File: src/rtl/period_meter_pkg.sv
// rtl/period_meter_pkg.sv - shared types and default parameters for the period meter
// Purpose: FSM state encoding and default counter/timeout sizing.
// Ports: none (package).
package period_meter_pkg;

    typedef enum logic {
        IDLE = 1'b0,
        RUN  = 1'b1
    } pm_state_t;

    localparam int CNT_W_DEF   = 21;
    localparam int TIMEOUT_DEF = 2_000_000;

endpackage

File: src/rtl/period_meter_if.sv
// rtl/period_meter_if.sv - result/handshake bundle between period meter and its consumer
// Purpose: carries the captured period, valid/ack handshake, edge pulse and sticky flags.
// Ports (master = meter side):
//   period_o  : last captured period in clk_i cycles
//   valid_o   : period_o holds an unacknowledged result
//   ack_i     : consumer acknowledge, meaningful only while valid_o = 1
//   edge_o    : one-cycle pulse per detected rising edge
//   overrun_o : sticky, a result was overwritten before being acknowledged
//   timeout_o : sticky, no edge arrived within TIMEOUT cycles
interface period_meter_if
    import period_meter_pkg::*;
#(
    parameter int CNT_W = CNT_W_DEF
);
    logic [CNT_W-1:0] period_o;
    logic             valid_o;
    logic             ack_i;
    logic             edge_o;
    logic             overrun_o;
    logic             timeout_o;

    modport master (
        output period_o, valid_o, edge_o, overrun_o, timeout_o,
        input  ack_i
    );

    modport slave (
        input  period_o, valid_o, edge_o, overrun_o, timeout_o,
        output ack_i
    );
endinterface

File: src/rtl/period_meter_sync_edge_detect.sv
// rtl/period_meter_sync_edge_detect.sv - two-flop synchronizer plus rising-edge detector
// Purpose: brings an asynchronous line into clk_i and pulses rise_o once per rising edge.
// Ports:
//   clk_i   : system clock
//   reset_n : asynchronous active-low reset
//   async_i : asynchronous input line
//   rise_o  : one-cycle pulse, s2 & ~s3
module sync_edge_detect (
    input  logic clk_i,
    input  logic reset_n,
    input  logic async_i,
    output logic rise_o
);

    logic s1;
    logic s2;
    logic s3;

    always_ff @(posedge clk_i or negedge reset_n) begin
        if (!reset_n) begin
            s1 <= 1'b0;
            s2 <= 1'b0;
            s3 <= 1'b0;
        end else begin
            s1 <= async_i;
            s2 <= s1;
            s3 <= s2;
        end
    end

    // s1 may be metastable; only s2/s3 feed logic.
    assign rise_o = s2 & ~s3;

endmodule

File: src/rtl/period_meter.sv
// rtl/period_meter.sv - measures the period of a slow asynchronous square wave in clk_i cycles
// Purpose: counts clk_i cycles between rising edges of sig_i and hands each result to a
//          consumer over a valid/ack handshake, with sticky overrun and timeout flags.
// Ports:
//   clk_i   : system clock
//   reset_n : asynchronous active-low reset
//   sig_i   : measured signal, asynchronous to clk_i
//   pm      : period_meter_if master (period_o, valid_o, ack_i, edge_o, overrun_o, timeout_o)
module period_meter
    import period_meter_pkg::*;
#(
    parameter int CNT_W   = CNT_W_DEF,
    parameter int TIMEOUT = TIMEOUT_DEF
) (
    input  logic           clk_i,
    input  logic           reset_n,
    input  logic           sig_i,
    period_meter_if.master pm
);

    localparam logic [CNT_W-1:0] COUNT_LAST = CNT_W'(TIMEOUT - 1);

    pm_state_t        state;
    logic [CNT_W-1:0] count;
    logic             rise;
    logic             capture;

    sync_edge_detect u_sync (
        .clk_i   (clk_i),
        .reset_n (reset_n),
        .async_i (sig_i),
        .rise_o  (rise)
    );

    assign pm.edge_o = rise;

    // The first edge after IDLE only starts the count; later edges close a period.
    assign capture = rise && (state == RUN);

    always_ff @(posedge clk_i or negedge reset_n) begin
        if (!reset_n) begin
            state        <= IDLE;
            count        <= '0;
            pm.period_o  <= '0;
            pm.valid_o   <= 1'b0;
            pm.overrun_o <= 1'b0;
            pm.timeout_o <= 1'b0;
        end else begin
            case (state)
                IDLE: begin
                    count <= '0;
                    if (rise) begin
                        state <= RUN;
                    end
                end
                RUN: begin
                    // An edge on the timeout cycle still counts as an edge.
                    if (rise) begin
                        count <= '0;
                    end else if (count == COUNT_LAST) begin
                        count        <= '0;
                        pm.timeout_o <= 1'b1;
                        state        <= IDLE;
                    end else begin
                        count <= count + CNT_W'(1);
                    end
                end
                default: begin
                    state <= IDLE;
                    count <= '0;
                end
            endcase

            if (capture) begin
                pm.period_o  <= count + CNT_W'(1);
                pm.timeout_o <= 1'b0;
            end

            // A capture coinciding with ack keeps valid high with the fresh data.
            if (capture) begin
                pm.valid_o <= 1'b1;
            end else if (pm.valid_o && pm.ack_i) begin
                pm.valid_o <= 1'b0;
            end

            // Setting an overrun takes priority over an ack clearing it.
            if (capture && pm.valid_o && !pm.ack_i) begin
                pm.overrun_o <= 1'b1;
            end else if (pm.valid_o && pm.ack_i) begin
                pm.overrun_o <= 1'b0;
            end
        end
    end

endmodule

File: src/flat_wrapper.sv
// flat-port wrapper written by rule: the top's interface ports become plain ports
module period_meter_flat import period_meter_pkg::*;
#(
    parameter int CNT_W   = CNT_W_DEF,
    parameter int TIMEOUT = TIMEOUT_DEF
)
  (clk_i, reset_n, sig_i, pm_period_o, pm_valid_o, pm_edge_o, pm_overrun_o, pm_timeout_o, pm_ack_i);
  period_meter_if #(.CNT_W(CNT_W)) pm_i ();
  input  logic clk_i;
  input  logic reset_n;
  input  logic sig_i;
  output wire logic [$bits(pm_i.period_o)-1:0] pm_period_o;
  output wire logic [$bits(pm_i.valid_o)-1:0] pm_valid_o;
  output wire logic [$bits(pm_i.edge_o)-1:0] pm_edge_o;
  output wire logic [$bits(pm_i.overrun_o)-1:0] pm_overrun_o;
  output wire logic [$bits(pm_i.timeout_o)-1:0] pm_timeout_o;
  input wire logic [$bits(pm_i.ack_i)-1:0] pm_ack_i;
  assign pm_period_o = pm_i.period_o;
  assign pm_valid_o = pm_i.valid_o;
  assign pm_edge_o = pm_i.edge_o;
  assign pm_overrun_o = pm_i.overrun_o;
  assign pm_timeout_o = pm_i.timeout_o;
  assign pm_i.ack_i = pm_ack_i;
  period_meter #(.CNT_W(CNT_W), .TIMEOUT(TIMEOUT)) u_core (.clk_i(clk_i), .reset_n(reset_n), .sig_i(sig_i), .pm(pm_i));
endmodule
File: config.mk
export PLATFORM = asap7
export DESIGN_NAME = period_meter_flat
export DESIGN_NICKNAME = d
export VERILOG_FILES = /design/src/rtl/period_meter_pkg.sv /design/src/rtl/period_meter_if.sv /design/src/rtl/period_meter_sync_edge_detect.sv /design/src/rtl/period_meter.sv /design/src/flat_wrapper.sv
export SDC_FILE = /design/constraint.sdc
export NUM_CORES = 1
export LEC_CHECK = 0
export BUFFER_PORTS_ARGS = -buffer_cell BUFx2_ASAP7_75t_R
export CAP_MARGIN = 20
export CORE_MARGIN = 2
export CORE_UTILIZATION = 45
export CORNER = TC
export CTS_BUF_LIST = BUFx8_ASAP7_75t_R
export CTS_CLUSTER_DIAMETER = 15
export DETAILED_ROUTE_END_ITERATION = 10
export PLACE_DENSITY_LB_ADDON = 0.3
export SLEW_MARGIN = 20
export SYNTH_ARGS = -nofsm -noshare
export SYNTH_HDL_FRONTEND = slang
export SYNTH_SLANG_ARGS = --single-unit
File: constraint.sdc
# times in ps, capacitances in fF
create_clock -name clk_i -period 415 [get_ports clk_i]
set_clock_uncertainty 5 [all_clocks]
set_input_delay 62.25 -clock clk_i [delete_from_list [all_inputs] [get_ports clk_i]]
set_output_delay 62.25 -clock clk_i [all_outputs]
set_load 5 [all_outputs]
==> results of run 1 <==
==> placed cells by master (no fill, tap or decap), types with 6 or more instances in the layout <==
master / count
AND2x2: 36
AO21x1: 22
BUFx2: 28
DFFASRHQNx1: 49
INVx1: 31
NOR2x1: 11
OAI21x1: 6
OR3x1: 7
OR4x1: 7
TIEHIx1: 49
XOR2x2: 11
==> layout make-up <==
type,instances,area [um2]
Sequential cell,49,18.6
Tap cell,60,1.75
Tie cell,49,2.14
Multi-Input combinational cell,121,12.1
Clock inverter,3,0.204
Clock buffer,5,0.875
Timing Repair Buffer,31,2.30
Fill cell,375,29.0
Inverter,31,1.36
==> worst paths after layout <==
check	startpoint	slack, ps	cells after the start	to
setup / recovery	u_core.count[0]	91	5	u_core.count[17]
hold / removal	sig_i	8	1	u_core.u_sync.s1
setup reg to reg	u_core.count[0]	91	5	u_core.count[17]
hold reg to reg	u_core.u_sync.s1	41	1	u_core.u_sync.s2
max in group asynchronous	reset_n	312	1	u_core.count[19]
min in group asynchronous	reset_n	44	1	u_core.pm.period_o[13]
==> through the flow <==
stage	instances	hold WS, ps	instance area [um2]	worst slack, ps	power (mW)
after CTS	349	7.63	39.3	91.1	0.259
after global routing	349	4.98	39.3	81.2	0.267
after global placement	341	42.4	38.2	99.2	0.170
after floorplan	258	36.1	34.8	90.8	0.157
final	349	7.94	39.3	90.8	0.257
after detailed placement	341	42.2	38.2	94.4	0.171
==> power by group <==
part	total [mW]	switching, mW	internal, mW
Clock	0.0893	0.0457	0.0436
Combinational	0.0562	0.0324	0.0238
Sequential	0.111	0.00751	0.104
==> flip-flops by register name (all words and copies together) (netlist names) <==
name,cells
u_core.u_sync.s1,1
u_core.count,21
u_core.pm.overrun_o,1
u_core.pm.valid_o,1
u_core.state,1
u_core.pm.timeout_o,1
u_core.u_sync.s3,1
u_core.pm.period_o,21
u_core.u_sync.s2,1
==> cells by family after synthesis <==
logic type,Yosys count
other,1
buffers and inverters,39
AO/OA/AOI/OAI,34
flip-flops,49
XOR/XNOR,13
AND/OR/NAND/NOR,74
==> metal layers <==
metal,global-route usage [%],vias up
M7,0,-
M6,0,0
M5,1.33,0
M4,2.12,19
M3,7.50,68
M2,9.29,1083
M1,-,763
==> results.md, run 1 <==
* Total gr overflow at 0
* Initial Util at 47.9%
* Maximum fanout along the worst path at 9
* Adder-cell share of the synthesized area at 0%
* Crit-path leading delay family: simple AND/OR/NAND/NOR gates
* Drt wl/cell at 1.42 um
* CP required at 441 ps
* Final Util at 57.5%
* Synth Cell Area at 32.7 um2
* TritonCTS Buffers at 5
* N_diodes at 0
* Die height at 12.5 um
* Sequential area share after synthesis at a little under three fifths
* Drt drc at 0
* Max-slew violations at 0
* Post-layout minimum cycle time at ~320 ps
* Share of flip-flops with an asynchronous set or reset at 100%
* Pre-antenna DRT Iters at 2
* Routability congestion estimate at 0.531
* Routed wl M4 at roughly 46 um
* Post-CTS sizing at 0
* Global-route wire length before repair at between 800 and 900 um
* Commonest cells post-synth: 49 x DFFASRHQNx1, 36 x AND2x2, 31 x INVx1
* Die Area at 157 um2
* Port Buffers at 28
* Critical Path AT at 351 ps
* Setup CP Type: reg -> reg
* Main combinational cell family by area after synthesis: simple AND/OR/NAND/NOR gates
* Cts hold-fix bufs at 0
* HPWL Detailed at 363 um
* Area leader, netlist: DFFASRHQNx1
* Antenna Nets Post-Route at 0
* Worst path most repeated cell: OR4x1
* Share of cells above drive strength 1 at 32.9%
* CTS tree: built
* Top-area cell type share of the netlist area at 56.8%
* Complex-gate fraction of the synthesized area at 10.1%
* Vias at 1933
* Core box area at 68.2 um2
* Row cnt at 30
* XOR/XNOR Fraction of Synth Area at 6.42%
* CTS root buffer: BUFx8
* Fin nets at 292
* Clock sink count at 49
* Slowest cell on the critical path: DFFASRHQNx1
* Tcrit/Tclk final at 78.1%
* Setup TNS at 0 ps
* Top-count cell post-synth: DFFASRHQNx1
* Largest net degree at the start of global routing at 50
* Synth-to-Final Area Change at 20.1%
* Crit path largest cell delay at 79 ps
* Number of max-cap violations at 0
* RSZ-0062 raised after global routing: no
* Setup repair bufs after CTS at 0
* Peak supply drop at 1.69 mV
* Post-Syn Area per Cell at 0.156 um2
* Netlist cell types at 22
* Max H-tree Level at 2
* Status: finished, final reports clean
* Hold Violations, Final at 0
* Worst path bufs/invs at 0
* Primary FF master, synth: DFFASRHQNx1
* Power Dens Cells at around 6500 nW/um2
* Ports at 29
* Synthesized-area fraction occupied by and/or/nand/nor cells at 20.3%
* GRT Util Overall at 4.11%
* Chip Width at 12.5 um
* Worst Tran Pin Value at about 210 ps
* CP endpoint kind: flip-flop
* Synth area leaders: DFFASRHQNx1 57%, AND2x2 9.6%, AO21x1 5.9%
* Top Metal Used: M5
* Final wirelength at approximately 490 um
* Clock latency on the worst-skew pair at between 40 and 50 ps
* Synthesized netlist cell count at 210
* Clock transition at path regs at 18 ps
* M3 wire len at 227 um
* WL M2 at 201 um
* Leakage at 28.6 nW
* Longest Clk Path Bufs at 2
* Number of synthesized register bits at 49
* Synth warn at 1
* Detailed router's first-iteration violation count at 75
* Vias/cell at 5.54
* Worst min-delay path class: in -> reg
* Vias in the first global route at 1755
* Achievable frequency at around 3100 MHz
* # setup viols final at 0
* Critical Path, Cell by Cell: OR5x1 > OR4x1 > OR4x1 > XOR2x2 > AND2x2
* CP Launch Type: flip-flop
* Slew headroom at 33.1%
No activity file was read; power rests on OpenSTA's default activity.
==> inputs of run 2 (changes only) <==
- clock period: 415 -> 265 ps (I/O delays scaled with it)
==> run 2 against run 1 <==
The run now ends with negative setup slack unresolved. Sequential cell count unchanged. Register-to-register slack worse by 120 ps. Power grew 67%. Count of clock-buffer cells in the layout grew 1. First-iteration DRC count grew 64%. Largest power group unchanged. Cell count up 9.2%. Combinational power is 90% higher. Non-clock buffer count is 32 higher. Via count grew 6.4%.
==> results.md, run 2 (synthesized netlist as in run 1, its figures left out) <==
* Detailed router's first-iteration violation count at 123
* Slew headroom at between 60% and 70%
* TritonCTS Buffers at 5
* Peak supply drop at roughly 3.8 mV
* Most frequent cells in the layout: 49 x DFFASRHQNx1, 49 x TIEHIx1, 36 x AND2x2
* Drt drc at 0
* Worst reg2reg setup slack at -27 ps
* HPWL Detailed at around 410 um
* Critical Path AT at 319 ps
* Worst min-delay path class: in -> reg
* Final Util at between 60% and 70%
* Vias in the first global route at 1885
* Antenna Nets Post-Route at 0
* WHS at 3.17 ps
* Vias/cell at 5.40
* Top flop regs: u_core.count x21, u_core.pm.period_o x21
* Number of max-cap violations at 0
* Clock latency on the worst-skew pair at 49 ps
* CTS root buffer: BUFx8
* Worst Tran Pin Value at 108 ps
* Clock sink count at 49
* Setup TNS at -593 ps
* Post-layout minimum cycle time at 292 ps
* Global-route wire length before repair at 903 um
* Worst R2R Path Depth at 7
* Total power at 0.428 mW
* Tcrit/Tclk final at 110%
* Synth-to-Final Area Change at 30.0%
* Post-place setup slack at -30.7 ps
* Power Dens Cells at 10100 nW/um2
* Largest net degree at the start of global routing at 33
* CP Launch Type: flip-flop
* Critical Path Sink: u_core.pm.period_o[9]
* Longest Clk Path Bufs at 2
* Status: complete, but fails checks
* Routability congestion estimate at 0.536
* GRT Util Overall at between 4 and 5%
* Die Area at 157 um2
* Pre-antenna DRT Iters at 4
* Fin nets at between 300 and 400
* N_diodes at 0
* Failing checks: negative setup slack
* Core box area at 68.2 um2
* Die height at 12.5 um
* Achievable frequency at 3420 MHz
* CP required at ~290 ps
* Row cnt at 30
* Total gr overflow at 0
* Initial Util at 47.9%
* Max-slew violations at 0
* # setup viols final at 38
* RR Endpoint: u_core.pm.period_o[9]
* Post-route setup slack at -27.2 ps
* CP endpoint kind: flip-flop
* Hold Violations, Final at 0
* Vias at a little over 2000
* Drt wl/cell at between 1 and 1.5 um
* Clock transition at path regs at 18 ps
* CTS tree: built
* Leakage at between 30 and 40 nW
* Ports at 29
* Setup CP Type: reg -> reg
* RSZ-0062 raised after global routing: yes
* Chip Width at between 10 and 15 um
* Maximum fanout along the worst path at 6
* Final wirelength at 544 um
* Share of cells above drive strength 1 at between 40% and 50%
* Worst reg2reg path startpoint: u_core.count[2]
* Max H-tree Level at 2
* Port Buffers at 28
* Critical path launch point: u_core.count[2]
-- run 2: timing repair --
action	in CTS	in global routing
gates resized for setup	2	3
pin swaps	3	12
hold buffers	2	0
endpoints found under the setup margin	25	24
setup buffers	0	4
hold endpoints to repair	8	0
-- run 2: area by class of cell --
class / instances / area [um2]
clock buffer: 6 / 1.05
clock inverter: 2 / 0.160
fill: 369 / 25.7
inverter: 31 / 1.36
multi-input combinational: 121 / 12.1
sequential: 49 / 18.6
tap: 60 / 1.75
tie: 49 / 2.14
timing repair buffer: 63 / 5.37
-- run 2: layer usage --
layer  share of wire (%)  wire (um)  track usage (%)  vias to the layer above
M1                     -          -                -                      827
M5                   2.2         12            0.929                        0
M2                    41        223             10.5                     1134
M7                     0          0                0                        -
M6                     0          0                0                        0
M4                   9.2         50             2.07                       18
M3                    47        257             8.38                       78
-- run 2: stage by stage --
step,instances,cell area (um2)
2_1_floorplan,258,34.8
3_3_place_gp,367,40.6
3_5_place_dp,367,40.6
4_1_cts,377,42.1
5_1_grt,381,42.5
6_report,381,42.5
-- run 2: critical path, cell delays in order (launching register included) --
cell,delay [ps]
DFFASRHQNx1,63
OR5x1,54
BUFx3,22
BUFx6f,18
OR4x1,40
XOR2x2,38
AND2x2,19
AO21x1,16
-- run 2: how the worst min path moves through the flow --
stage                  from          endpoint  depth (start not counted)
floorplan           reset_n   u_core.count[0]                          0
detailed placement    sig_i  u_core.u_sync.s1                          1
finish                sig_i  u_core.u_sync.s1                          2
global route          sig_i  u_core.u_sync.s1                          2
CTS                   sig_i  u_core.u_sync.s1                          2
global placement      sig_i  u_core.u_sync.s1                          1
-- run 2: power by group --
| part | internal [mW] | leakage (nW) | switching [mW] |
|---|---|---|---|
| Clock | 0.0804 | 1.61 | 0.0718 |
| Sequential | 0.163 | 7.33 | 0.00689 |
| Combinational | 0.0481 | 26.6 | 0.0586 |
==> inputs of run 3 (changes only) <==
- PLACE_DENSITY: not set -> 0.68
- PLACE_DENSITY_LB_ADDON: 0.3 -> not set
- REMOVE_ABC_BUFFERS: not set -> 1
==> run 3 against run 2 <==
The run still ends with negative setup slack unresolved. Sequential power is essentially flat. Die area is the same. Core utilization grew 0.68 points. Worst setup slack lost 5.7 ps. Clock power grew 7%. Critical path type unchanged. Largest power group unchanged. Highest routed layer unchanged.
==> results.md, run 3 (synthesized netlist as in run 1, its figures left out) <==
* WHS at 0.238 ps
* Post-route setup slack at -32.9 ps
* Drt wl/cell at 1.54 um
* Total gr overflow at 0
* Post-place setup slack at -37.3 ps
* Setup TNS at -590 ps
* Row cnt at 30
* Final instance area at 43.0 um2
* RSZ-0062 raised after global routing: yes
* Die height at 12.5 um
* Total power at approximately 0.45 mW
* Final wirelength at 587 um
* # setup viols final at 36
* Worst min-delay path class: in -> async
* Worst Tran Pin Value at 110 ps
* Maximum fanout along the worst path at 8
* Top flop regs: u_core.count x21, u_core.pm.period_o x21
* Core box area at 68.2 um2
* Placed inst area at 40.0 um2
* Setup CP Type: reg -> reg
* Failing checks: negative setup slack
* Critical Path, Cell by Cell: OR5x1 > OR4x2 > OR4x1 > XOR2x2 > AND2x2
* HPWL Detailed at around 410 um
* Clock sink count at 49
* N_diodes at 0
* GRT Util Overall at under 10%
* Clock latency on the worst-skew pair at 49 ps
* Detailed router's first-iteration violation count at 61
* Placed instance count at 360
* CP endpoint kind: flip-flop
* Synth-to-Final Area Change at 31.5%
* Slowest cell on the critical path: DFFASRHQNx1
* Antenna Nets Post-Route at 0
* CP required at a little under 300 ps
* Leakage at 36.3 nW
* Final std cells w/o fill at 380
* Pre-antenna DRT Iters at 3
* TritonCTS Buffers at 5
* Tcrit/Tclk final at 112%
* Most frequent cells in the layout: 49 x DFFASRHQNx1, 49 x TIEHIx1, 31 x INVx1
* Crit path largest cell delay at 62 ps
* Die Area at ~160 um2
* Achievable frequency at 3360 MHz
* CTS tree: built
* Number of max-cap violations at 0
* Share of cells above drive strength 1 at 40.3%
* Clock transition at path regs at 19 ps
* Ports at 29
* Max-slew violations at 0
* Vias/cell at 5.64
* Post-layout minimum cycle time at 298 ps
* Hold Violations, Final at 0
* Status: complete, but fails checks
* Power Dens Cells at 10400 nW/um2
* Peak supply drop at 3.95 mV
* Fin nets at 323
* Longest Clk Path Bufs at 2
* Routability congestion estimate at 0.537
* Drt drc at 0
* Global-route wire length before repair at 926 um
* Final Util at 63.0%
* Chip Width at 12.5 um
* Critical Path AT at 325 ps
* Largest net degree at the start of global routing at 33
* CP Launch Type: flip-flop
* Port Buffers at 28
* CTS root buffer: BUFx8
* Vias in the first global route at approximately 1900
* Slew headroom at 65.6%
* Vias at 2143
* Max H-tree Level at 2
* Initial Util at 47.9%
run 3: layer usage:
metal,part of all wire (%),routed length [um],GRT usage [%]
M4,8.2,48,1.84
M6,0,0,0
M3,48,281,9.00
M2,41,243,10.3
M7,0,0,0
M5,2.2,13,1.01
run 3: worst max-delay path, delay by kind of cell, from the launching register on:
family           cells  cell delay, ps
flip-flops           1              62
AND/OR/NAND/NOR      4             177
XOR/XNOR             1              36
run 3: final timing paths:
check / slack [ps] / start / end / cells past startpoint
max reg2reg: -33 / u_core.count[1] / u_core.count[17] / 5
min in group clk_i: 3 / sig_i / u_core.u_sync.s1 / 2
min: 0.2 / reset_n / u_core.state / 1
max: -33 / u_core.count[1] / u_core.count[17] / 5
max in group asynchronous: 177 / reset_n / u_core.count[14] / 2
min reg2reg: 40 / u_core.u_sync.s1 / u_core.u_sync.s2 / 1
run 3: power by group:
group          internal [mW]  switching [mW]  total (mW)
registers              0.162         0.00671       0.169
clock network         0.0906          0.0711       0.162
logic                 0.0560          0.0618       0.118
total                  0.309           0.140       0.449
run 3: cell type report:
type                            instances  area, um2
Clock buffer                            7       1.22
Sequential cell                        49       18.6
Fill cell                             359       25.2
Tap cell                               60       1.75
Multi-Input combinational cell        121       12.5
Clock inverter                          1     0.0583
Tie cell                               49       2.14
Inverter                               31       1.36
Timing Repair Buffer                   62       5.35
run 3: what timing repair did:
item,in CTS,in global routing
cloned,0,2
endpoints found under the hold margin,1,0
resized for setup,2,14
pin swaps,9,18
hold buffers,1,0
setup buffers,3,6
setup endpoints to repair,24,38
